<file path="config.mk">
export PLATFORM = asap7
export DESIGN_NAME = div_unit
export DESIGN_NICKNAME = d
export VERILOG_FILES = /design/src/rtl/core_pkg.sv /design/src/rtl/div_step.sv /design/src/rtl/div_unit.sv
export SDC_FILE = /design/constraint.sdc
export NUM_CORES = 1
export LEC_CHECK = 0
export ABC_AREA = 1
export BUFFER_PORTS_ARGS = -buffer_cell BUFx3_ASAP7_75t_R
export CAP_MARGIN = 20
export CORE_ASPECT_RATIO = 1.75
export CORE_MARGIN = 1
export CORE_UTILIZATION = 30
export CORNER = BC
export CTS_CLUSTER_DIAMETER = 25
export CTS_CLUSTER_SIZE = 12
export DETAILED_ROUTE_END_ITERATION = 16
export SLEW_MARGIN = 20
export SYNTH_ARGS = -nofsm -noshare
export SYNTH_HDL_FRONTEND = slang
export SYNTH_HIERARCHICAL = 1
export SYNTH_MINIMUM_KEEP_SIZE = 0
export SYNTH_SLANG_ARGS = --single-unit
</file>
<file path="constraint.sdc">
# times in ps, capacitances in fF
create_clock -name CLK -period 395 [get_ports CLK]
set_input_delay 59.25 -clock CLK [delete_from_list [all_inputs] [get_ports CLK]]
set_output_delay 59.25 -clock CLK [all_outputs]
set_load 1 [all_outputs]
</file>
<file path="src/rtl/core_pkg.sv">
// Shared definitions for the execute-stage units: M-extension funct3 codes
// and the divider state encoding.
package core_pkg;

    localparam logic [2:0] DIV_F3  = 3'b100;
    localparam logic [2:0] DIVU_F3 = 3'b101;
    localparam logic [2:0] REM_F3  = 3'b110;
    localparam logic [2:0] REMU_F3 = 3'b111;

    localparam logic [1:0] ST_IDLE = 2'd0;
    localparam logic [1:0] ST_CALC = 2'd1;
    localparam logic [1:0] ST_FIN  = 2'd2;

    typedef enum logic [1:0] {
        IDLE = ST_IDLE,
        CALC = ST_CALC,
        FIN  = ST_FIN
    } div_state_t;

endpackage

</file>
<file path="src/rtl/div_step.sv">
// One combinational restoring-division step: shift the next dividend bit into
// the partial remainder, trial-subtract the divisor, emit one quotient bit.
module div_step #(
    parameter int XLEN = 32
) (
    input  logic [XLEN-1:0] rem_in,
    input  logic [XLEN-1:0] quo_in,
    input  logic [XLEN-1:0] divisor,
    output logic [XLEN-1:0] rem_out,
    output logic [XLEN-1:0] quo_out
);

    logic [XLEN:0]   shifted;
    logic [XLEN-1:0] diff;
    logic            fits;

    // The compare is done at full XLEN+1 width; the kept difference always
    // fits in XLEN bits because the partial remainder stays below the divisor.
    always_comb begin
        shifted = {rem_in, quo_in[XLEN-1]};
        fits    = (shifted >= {1'b0, divisor});
        diff    = shifted[XLEN-1:0] - divisor;
        if (fits) begin
            rem_out = diff;
            quo_out = {quo_in[XLEN-2:0], 1'b1};
        end else begin
            rem_out = shifted[XLEN-1:0];
            quo_out = {quo_in[XLEN-2:0], 1'b0};
        end
    end

endmodule

</file>
<file path="src/rtl/div_unit.sv">
// Iterative RV32M DIV/DIVU/REM/REMU unit: one restoring step per cycle,
// Busy while iterating, single-cycle Done pulse with a registered Result.
module div_unit
    import core_pkg::*;
#(
    parameter int XLEN  = 32,
    parameter int CNT_W = 6
) (
    input  logic            CLK,
    input  logic            RST,
    input  logic            Start,
    input  logic [XLEN-1:0] Rs1,
    input  logic [XLEN-1:0] Rs2,
    input  logic [2:0]      Funct3,
    output logic [XLEN-1:0] Result,
    output logic            Busy,
    output logic            Done
);

    localparam logic [XLEN-1:0] MIN_NEG = {1'b1, {(XLEN-1){1'b0}}};

    div_state_t state, next_state;

    logic [XLEN-1:0]  dividend_q;
    logic [XLEN-1:0]  divisor_q;
    logic [XLEN-1:0]  rem_q;
    logic [CNT_W-1:0] count_q;
    logic             q_sign_q;
    logic             r_sign_q;
    logic             is_rem_q;
    logic             is_signed_q;

    logic             accept;
    logic             req_signed;
    logic             div_zero;
    logic             overflow;
    logic             last_step;
    logic [XLEN-1:0]  abs_rs1;
    logic [XLEN-1:0]  abs_rs2;
    logic [XLEN-1:0]  special_result;
    logic [XLEN-1:0]  step_rem;
    logic [XLEN-1:0]  step_quo;
    logic [XLEN-1:0]  final_result;

    div_step #(.XLEN(XLEN)) u_step (
        .rem_in  (rem_q),
        .quo_in  (dividend_q),
        .divisor (divisor_q),
        .rem_out (step_rem),
        .quo_out (step_quo)
    );

    // Request decode; the special cases bypass iteration entirely.
    always_comb begin
        accept     = Start & Funct3[2];
        req_signed = ~Funct3[0];
        div_zero   = (Rs2 == '0);
        overflow   = req_signed && (Rs1 == MIN_NEG) && (Rs2 == '1);
        abs_rs1    = (req_signed && Rs1[XLEN-1]) ? -Rs1 : Rs1;
        abs_rs2    = (req_signed && Rs2[XLEN-1]) ? -Rs2 : Rs2;
        last_step  = (count_q == CNT_W'(XLEN-1));
        special_result = '0;
        if (div_zero) begin
            special_result = Funct3[1] ? Rs1 : '1;
        end else if (overflow) begin
            special_result = Funct3[1] ? '0 : MIN_NEG;
        end
        if (is_rem_q) begin
            final_result = (r_sign_q && is_signed_q) ? -step_rem : step_rem;
        end else begin
            final_result = (q_sign_q && is_signed_q) ? -step_quo : step_quo;
        end
    end

    always_ff @(posedge CLK) begin
        if (RST) begin
            state <= IDLE;
        end else begin
            state <= next_state;
        end
    end

    always_comb begin
        next_state = state;
        Busy       = 1'b0;
        Done       = 1'b0;
        unique case (state)
            IDLE: begin
                if (accept) begin
                    next_state = (div_zero || overflow) ? FIN : CALC;
                end
            end
            CALC: begin
                Busy = 1'b1;
                if (last_step) begin
                    next_state = FIN;
                end
            end
            FIN: begin
                Done       = 1'b1;
                next_state = IDLE;
            end
            default: next_state = IDLE;
        endcase
    end

    // Result is written only when entering FIN, so it never glitches between ops.
    always_ff @(posedge CLK) begin
        if (RST) begin
            Result      <= '0;
            dividend_q  <= '0;
            divisor_q   <= '0;
            rem_q       <= '0;
            count_q     <= '0;
            q_sign_q    <= 1'b0;
            r_sign_q    <= 1'b0;
            is_rem_q    <= 1'b0;
            is_signed_q <= 1'b0;
        end else begin
            case (state)
                IDLE: begin
                    if (accept) begin
                        if (div_zero || overflow) begin
                            Result <= special_result;
                        end else begin
                            dividend_q  <= abs_rs1;
                            divisor_q   <= abs_rs2;
                            rem_q       <= '0;
                            count_q     <= '0;
                            q_sign_q    <= Rs1[XLEN-1] ^ Rs2[XLEN-1];
                            r_sign_q    <= Rs1[XLEN-1];
                            is_rem_q    <= Funct3[1];
                            is_signed_q <= req_signed;
                        end
                    end
                end
                CALC: begin
                    dividend_q <= step_quo;
                    rem_q      <= step_rem;
                    count_q    <= count_q + CNT_W'(1);
                    if (last_step) begin
                        Result <= final_result;
                    end
                end
                default: ;
            endcase
        end
    end

endmodule
</file>
* Word level (Yosys, flattened, before mapping)
Index checks and enable logic that the tools add are counted.
** Word-level totals
- Output and inout port bits :: 34
- Logic and storage cells :: 74
- Flip-flop bits (word level) :: 140
** Cells by class
- $lt $le $gt $ge :: 1
- Bitwise gates (word level) :: 4
- Multiplexer cells :: 30
- Add/subtract/negate cells :: 6
- Reduce and logical (&&, ||, !) cells :: 14
- Equal/unequal tests :: 9
** Operators with widths (count)
- $mux 32 :: 17
- $pmux 32 s2 :: 3
- $neg 32->32 :: 4
- $eq 32x32->1 const B :: 2
- $ge 33x32->1 :: 1
- $logic_not 32->1 :: 1
- $sub 32x32->32 :: 1
- $mux 6 :: 2
- $pmux 6 s2 :: 1
- $ne 2x2->1 const B :: 4
- $add 6x1->6 const B :: 1
- $eq 6x5->1 const B :: 1
- $logic_and 1x1->1 :: 6
- $mux 2 :: 3
- $reduce_and 3->1 :: 2
- $pmux 2 s2 :: 1
- $reduce_and 4->1 :: 1
- $mux 1 :: 3
- $eq 2x1->1 const B :: 1
- $eq 2x2->1 const B :: 1
- $logic_not 2->1 :: 1
- $not 1->1 :: 2
- $reduce_and 2->1 :: 1
- $reduce_bool 2->1 :: 1
- 3 further kinds :: 3

* Logic depth before layout (Yosys ltp)
Gate-level depths: netlist of run 1.
- Depth in word-level cells :: 8
- Depth in mapped cells :: 26
- Mapped depth without buffers :: 24

* By module
Netlist of run 1, hierarchy kept.
** By module, submodules not included
- div_unit :: times used 1, area an instance 181.652 um^2, seq. area each 40.824 um^2, cells an instance 1645
- div_step :: times used 1, area an instance 70.640 um^2, seq. area each 0.000 um^2, cells an instance 699

* Worst setup path after synthesis of run 1
OpenSTA, ideal clock, no wires.
- Path kind :: flip-flop to flip-flop
- Start point :: register divisor_q[16]
- End point :: register Result[22]
- Setup time :: 14.9 ps
- Path buffers :: 1
- Required time :: 380.1 ps
- Data arrival time :: 404.4 ps
- Stages on the path, launching flop included :: 26
- Path slack :: -24.4 ps
- Period minus slack after synthesis :: 419.4 ps
- Cell sequence :: DFFHQNx1 INVx1 XNOR2x2 NAND2x2 INVx2 NAND2x2 NOR2x2 NAND2x2 INVx3 NAND2x2 AOI21x1 NOR2x2 BUFx12f NAND2x2 OAI21x1 NOR2x1 NAND2x1 NOR2x1 NAND2x1 INVx1 AOI21x1 NOR2x1 AOI21x1 NAND2x1 AO21x1 AOI21x1
** On the way
- Longest elaborated chain between the ends :: 7
- Elaborated cells between the ends (all ways) :: 11
** RTL lines
- start, declared :: line div_unit.sv:25 : logic [XLEN-1:0] divisor_q;
- start signal, assigned :: line div_unit.sv:127 : divisor_q <= abs_rs2;
- $ge 33x32->1 :: line div_step.sv:21 : fits = (shifted >= {1'b0, divisor});
- $mux 32 :: line div_step.sv:23 : if (fits) begin
- via step_rem[5] :: line div_unit.sv:41 : logic [XLEN-1:0] step_rem;
- $neg 32->32 :: line div_unit.sv:69 : final_result = (r_sign_q && is_signed_q) ? -step_rem : step_rem;
- $mux 32 :: line div_unit.sv:69
- $mux 32 :: line div_unit.sv:68 : if (is_rem_q) begin
- $mux 32 :: line div_unit.sv:141 : if (last_step) begin
- $pmux 32 s2 :: line div_unit.sv:120 : case (state)
- end signal, assigned :: line div_unit.sv:124 : Result <= special_result;
- end signal, assigned :: line div_unit.sv:142 : Result <= final_result;
- end, declared :: line div_unit.sv:15 : output logic [XLEN-1:0] Result,
The timed path passes the listed nets, and every way through them passes these cells. The select of a mux whose other input is x is not followed.
A chain may end at the register's enable or synchronous reset.

* Worst setup path after layout of run 1
- Start point :: register divisor_q[16]
- End point :: register Result[29]
** On the way
- Longest elaborated chain between the ends :: 7
- Elaborated cells between the ends (all ways) :: 11
** RTL lines
- $ge 33x32->1 :: line div_step.sv:21
- $mux 1 :: line div_step.sv:23
- via step_quo[0] :: line div_unit.sv:42 : logic [XLEN-1:0] step_quo;
- $neg 32->32 :: line div_unit.sv:71 : final_result = (q_sign_q && is_signed_q) ? -step_quo : step_quo;
- $mux 32 :: line div_unit.sv:71
- $mux 32 :: line div_unit.sv:68
- $mux 32 :: line div_unit.sv:141
- $pmux 32 s2 :: line div_unit.sv:120
The timed path passes the listed nets, and every way through them passes these cells. The select of a mux whose other input is x is not followed.

==> flow_metrics.tcl, run 1 <==
set metrics [dict create \
    overflow 0 \
    period_needed_ps 402 \
    dr.pass1.iters 3 \
    core_um2 833 \
    async_flop_share 0 \
    finalClockSkew_ps 10.0 \
    place_area_um2 286 \
    gp_congestion 0.624 \
    clockRootBuffer "BUFx8" \
    drt-total-wl_um 7400 \
    powerDensity_nw_per_um2 12800 \
    slew_headroom 0.241 \
    die_x_um 23.9 \
    vdd_drop_max_mv 6.91 \
    wire_per_inst_um 2.48 \
    cts_sinks 140 \
    status "finished with violations" \
    fin_cells 2981 \
    num_io_pins 104 \
    cts_tree "built" \
    multi_input_area_um2 185 \
    startpoint "divisor_q[16]" \
    cp-start-kind "flop" \
    r2r_start "divisor_q[16]" \
    tightest_slew_ps 243 \
    synth-seq-cells 140 \
    p_leak_nw 222 \
    crit_type "flop to flop" \
    worst_hold_path_type "input pin to flop" \
    design_area_um2 299 \
    fillers 4228 \
    post-dp-hpwl_um 6310 \
    cts_buffer_depth 2 \
    nets 2757 \
    cts_buffers 17 \
    grt_pass1_wl_um 10700 \
    syn_area_um2 252 \
    register_area_um2 40.8 \
    io_buffer_count 103 \
    die_area_um2 965 \
    yosysWarnings 33 \
    final_layout_size_suffix_gt1_frac 0.320 \
    ant_nets 0 \
    syn-num-nets 2415 \
    ys.flop_type "DFFHQNx1" \
    vias_per_cell 6.69 \
    worst_slack_ps -7.01 \
    failed_checks "negative setup slack" \
    clk_pin_slew_ps 12 \
    post-place-ws_ps -13.1 \
    crit_path_end_kind "flop" \
    placed_cells 2909 \
    grt_max_degree 56 \
    fin_tns_setup_ps -33.0 \
    hold_path_startpoint "Rs2[0]" \
    seq_area_frac_synth 0.162 \
    syn_to_final_growth_pct 18.7 \
    drv_cap 0 \
    syn_inst 2344 \
    grt_pass1_vias 18400 \
    critPathArrivalTime_ps 455 \
    worst-r2r-setup-slack_ps -7 \
    num_rows 141 \
    drt-initial-drc-count 197 \
    grt_usage 0.0928 \
    syn_area_per_cell_um2 0.108 \
    cp_data_required_time_ps 448 \
    period_share 1.02 \
    rsz0062_at_grt "true" \
    setup_viol 10 \
    clkLatencyLatePin_ps 67 \
    report.final.slew_viol_count 0 \
    cts_max_level 4 \
    diodes 0 \
    vias 19900 \
    hold_viol_final 0 \
    ys_types 35 \
    cp_max_fo 5 \
    drc 0 \
    die-height_um 40.4 \
    start_util 0.303 \
    max_freq_ghz 2.49 \
]
==> final cells by class <==
type / count / area share
inverters: 340 / 0.0515
flip-flops and latches: 140 / 0.136
repair buffers: 460 / 0.140
well taps: 282 / 0.0275
multi-input cells: 1727 / 0.618
clock buffers: 19 / 0.0200
clock inverters: 13 / 0.00701
==> path summary, 6_finish.rpt <==
check,cells after the start,end
max,23,Result[29]
min,3,divisor_q[0]
max reg2reg,23,Result[29]
min reg2reg,1,dividend_q[0]
==> layout by cell type, fill, tap and decap left out, types with 60 or more instances in the layout <==
| cell | n |
|---|---|
| DFFHQNx1 | 140 |
| AOI21x1 | 263 |
| OAI21x1 | 193 |
| INVx1 | 308 |
| XOR2x2 | 92 |
| NAND2x1 | 351 |
| NOR2x1 | 362 |
| AO21x1 | 90 |
| OA21x2 | 60 |
| BUFx3 | 435 |
==> metal layers <==
layer / track usage / up-vias / wire [um]
M2: 0.164 / 11100 / 2310
M3: 0.234 / 702 / 4440
M5: 0.0278 / 4 / 293
M4: 0.0144 / 130 / 349
M6: 0 / 0 / 0
M1: - / 8003 / -
M7: 0 / - / 0
==> flip-flops by register name, summed over array words and instances (netlist names) <==
register,count
is_rem_q,1
r_sign_q,1
rem_q,32
is_signed_q,1
dividend_q,32
count_q,6
state,2
q_sign_q,1
Result,32
divisor_q,32
==> worst max-delay path, cell delays in order, from the launching register on <==
cell and delay (ps):
DFFHQNx1 40, INVx2 10, XNOR2x2 30, BUFx6f 15
NAND2x2 7, NOR2x1 13, BUFx3 18, AND2x4 14
NAND2x1 11, OAI21x1 9, AOI21x1 13, NAND2x2 14
BUFx3 22, BUFx3 17, AOI21x1 15, NOR2x1 17
BUFx3 17, AND3x1 14, AOI21x1 18, NOR3x1 24
AOI21x1 11, OA21x2 20, OAI21x1 8, AOI21x1 11
==> timing repair <==
action / 4_1_cts / 5_1_grt
gates cloned: 1 / 0
endpoints found under the setup margin: 22 / 27
gates resized for setup: 27 / 24
pin swaps: 24 / 62
hold buffers: 0 / 0
setup buffers: 13 / 26
==> cell usage after synthesis, types with 3 or more instances <==
cell | count | share of area
AOI21x1 | 263 | 0.12
BUFx2 | 94 | 0.027
NOR2x2 | 17 | 0.0098
NOR3x1 | 13 | 0.0083
INVx1 | 332 | 0.058
BUFx3 | 19 | 0.0066
AND2x2 | 52 | 0.018
AOI211x1 | 4 | 0.0028
NAND2x2 | 43 | 0.025
OR2x2 | 9 | 0.0031
AND4x1 | 3 | 0.0012
NAND2x1 | 358 | 0.12
NAND3x1 | 29 | 0.018
AOI22x1 | 4 | 0.0023
AO21x1 | 90 | 0.031
AND3x1 | 56 | 0.019
BUFx12f | 7 | 0.0073
OAI22x1 | 5 | 0.0029
BUFx4f | 8 | 0.0037
XOR2x2 | 92 | 0.058
INVx2 | 5 | 0.0012
OR4x1 | 9 | 0.0036
OAI21x1 | 193 | 0.089
BUFx6f | 9 | 0.0052
DFFHQNx1 | 140 | 0.16
OR3x1 | 5 | 0.0017
NOR2x1 | 366 | 0.13
XNOR2x2 | 51 | 0.032
OA21x2 | 60 | 0.024
==> through the flow <==
step / utilization / power, mW / hold slack [ps]
finish: 0.360 / 3.85 / 11.6
global route: 0.360 / 3.96 / 9.78
detailed placement: 0.343 / 2.89 / 36.3
global placement: 0.343 / 2.89 / 36.0
CTS: 0.355 / 3.73 / 0.881
floorplan: - / 2.28 / 35.1
==> where the power goes <==
part | internal (mW) | total, mW | switching, mW | leakage (nW)
Clock | 0.469 | 0.789 | 0.320 | 7.26
Combinational | 1.09 | 2.46 | 1.37 | 192
Sequential | 0.581 | 0.595 | 0.0136 | 22.9
==> cells by family (layout without fill, tap and decap cells) <==
| group | count (synthesis) | in the layout | synth area share |
|---|---|---|---|
| flops | 140 | 140 | 0.162 |
| simple gates | 961 | 961 | 0.361 |
| fa+ha+maj | 1 | 1 | 0.000809 |
| buf+inv | 477 | 832 | 0.110 |
| compound gates | 620 | 620 | 0.275 |
| xor+xnor | 145 | 145 | 0.0923 |
No activity file was read; power rests on OpenSTA's default activity.
==> run 2, diff against run 1 <==
--- a/config.mk
+++ b/config.mk
@@ -12,6 +12,7 @@
 export CORE_MARGIN = 1
 export CORE_UTILIZATION = 30
 export CORNER = BC
+export CTS_BUF_LIST = BUFx16f_ASAP7_75t_R
 export CTS_CLUSTER_DIAMETER = 25
 export CTS_CLUSTER_SIZE = 12
 export DETAILED_ROUTE_END_ITERATION = 16
==> run 2 against run 1 <==
Effect of this change: the run still ends with negative setup slack unresolved; fmax fell by 1.0%; register-to-register slack worse by 4 ps; non-clock buffer count is 3 higher; critical path type unchanged.
==> flow_metrics.tcl, run 2 (synthesis gave the netlist of run 1 again) <==
set metrics [dict create \
    clkLatencyLatePin_ps 56 \
    num_io_pins 104 \
    crit_path_cell_trace "INVx2, XNOR2x2, AOI21x1, INVx1, AOI21x1, OAI21x1, NAND2x2, AOI21x1, NOR2x2, BUFx6f, NAND2x2, OAI21x1, NOR2x1, NAND2x1, NOR2x1, NAND2x1, BUFx3, NAND2x1, XOR2x2, NOR2x1, OAI21x1, NAND2x1, NAND2x1, AOI21x1" \
    vdd_drop_max_mv 7.12 \
    crit_family "simple AND/OR/NAND/NOR gates" \
    die-height_um 40.4 \
    nets 2760 \
    syn_to_final_growth_pct 18.6 \
    multi_input_area_um2 185 \
    setup_viol 9 \
    drt-initial-drc-count 184 \
    clockRootBuffer "BUFx16f" \
    fin_cells 2984 \
    cts_max_level 4 \
    register_area_um2 40.8 \
    placed_cells 2909 \
    rsz0062_at_grt "true" \
    holdWs_ps 22.6 \
    ant_nets 0 \
    cp_num_buf_inv 4 \
    critPathArrivalTime_ps 450 \
    powerDensity_nw_per_um2 12800 \
    overflow 0 \
    die_area_um2 965 \
    dr.pass1.iters 4 \
    status "finished with violations" \
    period_share 1.03 \
    num_rows 141 \
    cts_sinks 140 \
    cp_max_fo 5 \
    max_freq_ghz 2.46 \
    io_buffer_count 103 \
    crit_path_end_kind "flop" \
    period_needed_ps 406 \
    p_leak_nw 222 \
    place_area_um2 286 \
    final_cell_mix "BUFx3, NOR2x1, NAND2x1" \
    hold_viol_final 0 \
    grt_pass1_vias 18400 \
    grt_max_degree 56 \
    report.final.slew_viol_count 0 \
    cts_buffer_depth 2 \
    drc 0 \
    fin_tns_setup_ps -35.7 \
    worst_slack_ps -11.2 \
    vias_per_cell 6.65 \
    fillers 4244 \
    slew_headroom 0.331 \
    grt_usage 0.0928 \
    crit_type "flop to flop" \
    slowest_delay_ps 40 \
    gp_congestion 0.624 \
    cts_buffers 17 \
    cp-start-kind "flop" \
    drv_cap 0 \
    diodes 0 \
    wire_per_inst_um 2.48 \
    die_x_um 23.9 \
    worst_hold_path_type "input pin to flop" \
    drt-total-wl_um 7390 \
    failed_checks "negative setup slack" \
    design_area_um2 299 \
    path_common_cell "NAND2x1" \
    grt_pass1_wl_um 10700 \
    finalClockSkew_ps 10.4 \
    start_util 0.303 \
    layout_commonest_cell "BUFx3" \
    clk_pin_slew_ps 12 \
    cts_tree "built" \
    final_layout_size_suffix_gt1_frac 0.321 \
    core_um2 833 \
    post-dp-hpwl_um 6310 \
    vias 19900 \
    cp_data_required_time_ps 439 \
    post-route-util 0.359 \
    slowest_stage "DFFHQNx1" \
    tightest_slew_ps 214 \
]
-- run 2: power breakdown --
part	switching [mW]	internal (mW)	leakage, nW
Combinational	1.37	1.09	192
Clock	0.321	0.447	7.11
Sequential	0.0137	0.582	22.9
-- run 2: worst paths after layout --
| check | start | end | slack (ps) | cells after the start |
|---|---|---|---|---|
| max reg2reg | divisor_q[4] | Result[10] | -11 | 24 |
| min reg2reg | dividend_q[0] | dividend_q[0] | 36 | 1 |
| max | divisor_q[4] | Result[10] | -11 | 24 |
| min | Rs2[0] | divisor_q[0] | 23 | 3 |
-- run 2: final cells by class --
type | instances | area share
clock inverters | 14 | 0.00721
clock buffers | 18 | 0.0193
repair buffers | 463 | 0.140
flip-flops and latches | 140 | 0.136
inverters | 340 | 0.0515
multi-input cells | 1727 | 0.618
well taps | 282 | 0.0275
-- run 2: repair_timing --
item	4_1_cts	5_1_grt
setup buffers	18	25
gates cloned	1	0
setup endpoints to repair	20	27
hold buffers	0	0
resized for setup	28	19
pin swaps	39	59
-- run 2: worst min-delay path, delay by kind of cell --
kind                   cells  cell delay, ps
buffers and inverters      1              13
AND/OR/NAND/NOR            2              17
-- run 2: layer usage --
metal  GRT usage  wire, um  vias up
M4        0.0143       345      130
M1             -         -     8010
M5        0.0271       287        4
M6             0         0        0
M3         0.234      4450      659
M2         0.164      2310    11100
M7             0         0        -
-- run 2: through the flow --
stage               power [mW]  setup slack (ps)
floorplan                 2.28             -21.7
global placement          2.89             -12.8
detailed placement        2.89             -13.1
CTS                       3.72             -4.48
global route              3.94             -21.9
finish                    3.83             -11.2
==> run 3, diff against run 2 <==
--- a/config.mk
+++ b/config.mk
@@ -5,7 +5,6 @@
 export SDC_FILE = /design/constraint.sdc
 export NUM_CORES = 1
 export LEC_CHECK = 0
-export ABC_AREA = 1
 export BUFFER_PORTS_ARGS = -buffer_cell BUFx3_ASAP7_75t_R
 export CAP_MARGIN = 20
 export CORE_ASPECT_RATIO = 1.75
==> run 3 against run 2 <==
Effect of this change: the flow still finishes with violations (negative setup slack); global-route usage decreased by 0.40 points; clock skew up 1.9 ps; final cell count shrank 26%.
==> flow_metrics.tcl, run 3 <==
set metrics [dict create \
    status "finished with violations" \
    failed_checks "negative setup slack" \
    placed_cells 2156 \
    syn_area_um2 196 \
    wire_per_inst_um 2.59 \
    drc 0 \
    core_um2 644 \
    clockRootBuffer "BUFx16f" \
    clk_pin_slew_ps 12 \
    max_freq_ghz 2.20 \
    pwr-share-seq 0.235 \
    overflow 0 \
    switching_power_mw 0.821 \
    synth-seq-cells 140 \
    layout_commonest_cell "BUFx3" \
    final_cell_mix "BUFx3, INVx1, XNOR2x2" \
    ys_types 43 \
    post-route-util 0.365 \
    drt-initial-drc-count 283 \
    setup_viol 29 \
    syn_inst 1685 \
    cts_max_level 4 \
    grt_usage 0.0888 \
    grt_max_degree 47 \
    start_util 0.304 \
    die_x_um 21.3 \
    cts_tree "built" \
    worst_hold_path_type "input pin to flop" \
    grt_pass1_vias 15000 \
    cp_data_required_time_ps 433 \
    hold_path_startpoint "Rs1[31]" \
    yosysTopAreaCellShare 0.209 \
    place_area_um2 224 \
    gp_congestion 0.589 \
    cts_sinks 140 \
    worst_slack_ps -59.5 \
    combPwrFrac 0.464 \
    ys.flop_type "DFFHQNx1" \
    nets 2016 \
    tightest_slew_ps 172 \
    post-dp-hpwl_um 4590 \
    cts_buffers 17 \
    design_area_um2 235 \
    cp-start-kind "flop" \
    startpoint "rem_q[19]" \
    intPower_mw 1.64 \
    netlist_top_cells_area "DFFHQNx1, XNOR2x2, OA21x2" \
    cts_buffer_depth 2 \
    die-height_um 35.8 \
    vdd_drop_max_mv 4.07 \
    slew_headroom 0.462 \
    cp_max_fo 8 \
    critPathArrivalTime_ps 492 \
    p_leak_nw 191 \
    vias 16100 \
    io_buffer_count 103 \
    period_share 1.15 \
    clkLatencyLatePin_ps 57 \
    syn-num-nets 1756 \
    syn_area_per_cell_um2 0.116 \
    syn_to_final_growth_pct 20.0 \
    hold_buffers 0 \
    crit_path_end_kind "flop" \
    hold_viol_final 0 \
    drt-total-wl_um 5720 \
    crit_type "flop to flop" \
    seq_area_frac_synth 0.209 \
    rsz0062_at_grt "true" \
    pwr-share-clk 0.301 \
    yosysMostFrequentCell "INVx1" \
    sw_frac_of_total 0.333 \
    period_needed_ps 454 \
    r2r_start "rem_q[19]" \
    synthTopCellsByCount "INVx1, XNOR2x2, DFFHQNx1, OA21x2, AND2x2" \
    powerDensity_nw_per_um2 10500 \
    fin_cells 2206 \
    num_rows 124 \
    synth_top_cell_by_area "DFFHQNx1" \
    final_layout_size_suffix_gt1_frac 0.545 \
    die_area_um2 762 \
    ant_nets 0 \
    finalClockSkew_ps 12.2 \
    yosysWarnings 33 \
    vias_per_cell 7.32 \
    diodes 0 \
    grt_pass1_wl_um 8370 \
    report.final.slew_viol_count 0 \
    async_flop_share 0 \
    dr.pass1.iters 4 \
    drv_cap 0 \
    num_io_pins 104 \
]
## run 3: power by group through the flow
| stage | logic [mW] | clock network (mW) | registers (mW) |
|---|---|---|---|
| detailed placement | 1.09 | 0 | 0.594 |
| finish | 1.14 | 0.742 | 0.580 |
| CTS | 1.10 | 0.745 | 0.580 |
| global route | 1.18 | 0.765 | 0.580 |
| global placement | 1.09 | 0 | 0.594 |
| floorplan | 0.833 | 0 | 0.594 |
## run 3: final timing paths
| path | to | slack, ps | cells after the start |
|---|---|---|---|
| worst max-delay path | Result[23] | -59 | 20 |
| worst min-delay path | r_sign_q | 38 | 2 |
| worst max register to register | Result[23] | -59 | 20 |
| worst min register to register | Result[28] | 46 | 1 |
## run 3: layer usage
metal | GRT usage | vias to the layer above | routed length (um)
M7 | 0 | - | 0
M2 | 0.166 | 8933 | 1920
M3 | 0.214 | 779 | 3240
M4 | 0.0166 | 122 | 332
M5 | 0.0279 | 0 | 223
M1 | - | 6308 | -
M6 | 0 | 0 | 0
## run 3: what timing repair did
action	CTS	global route
setup buffers	4	13
pin swaps	18	28
gates resized for setup	13	25
cloned	1	0
endpoints found under the setup margin	30	30
endpoints found under the hold margin	0	0
## run 3: logic make-up (layout without fill, tap and decap cells)
logic type	after synthesis	count (layout)	share of synthesized area
AND/OR/NAND/NOR	509	509	0.238
flip-flops	140	140	0.209
adder cells (fa/ha/maj)	29	29	0.0198
XOR/XNOR	189	189	0.155
buffers and inverters	373	646	0.105
AO/OA/AOI/OAI	445	445	0.274
## run 3: area by class of cell
class                      instances  area (um^2)
clock inverter                    13         1.24
clock buffer                      19         6.09
fill                            3026          409
tap                              248         7.23
multi-input combinational       1172          135
inverter                         252         11.3
sequential                       140         40.8
timing repair buffer             362         32.8
## run 3: metrics by stage
step                TNS (ps)  hold slack, ps  power (mW)  worst slack, ps
floorplan              -1256            40.8        1.43            -57.9
global placement       -1309            44.1        1.68            -54.6
detailed placement     -1371            44.8        1.69            -57.9
finish                 -1427            37.7        2.47            -59.5
global route           -1691            32.2        2.52            -68.8
CTS                    -1316            28.2        2.43            -57.3
## run 3: worst max-delay path, cell delays in order (launching register included)
cell      delay, ps
DFFHQNx1         40
INVx1            13
XNOR2x2          30
AND2x4           16
AND3x4           18
AND2x4           14
AO221x1          23
AO211x2          20
AOI21x1          12
INVx2            12
BUFx6f           18
BUFx12f          15
NAND2x2          10
XNOR2x2          29
OR5x1            37
OA31x2           23
AO21x2           23
AO21x1           18
XOR2x2           25
AO221x1          18
OA21x2           16
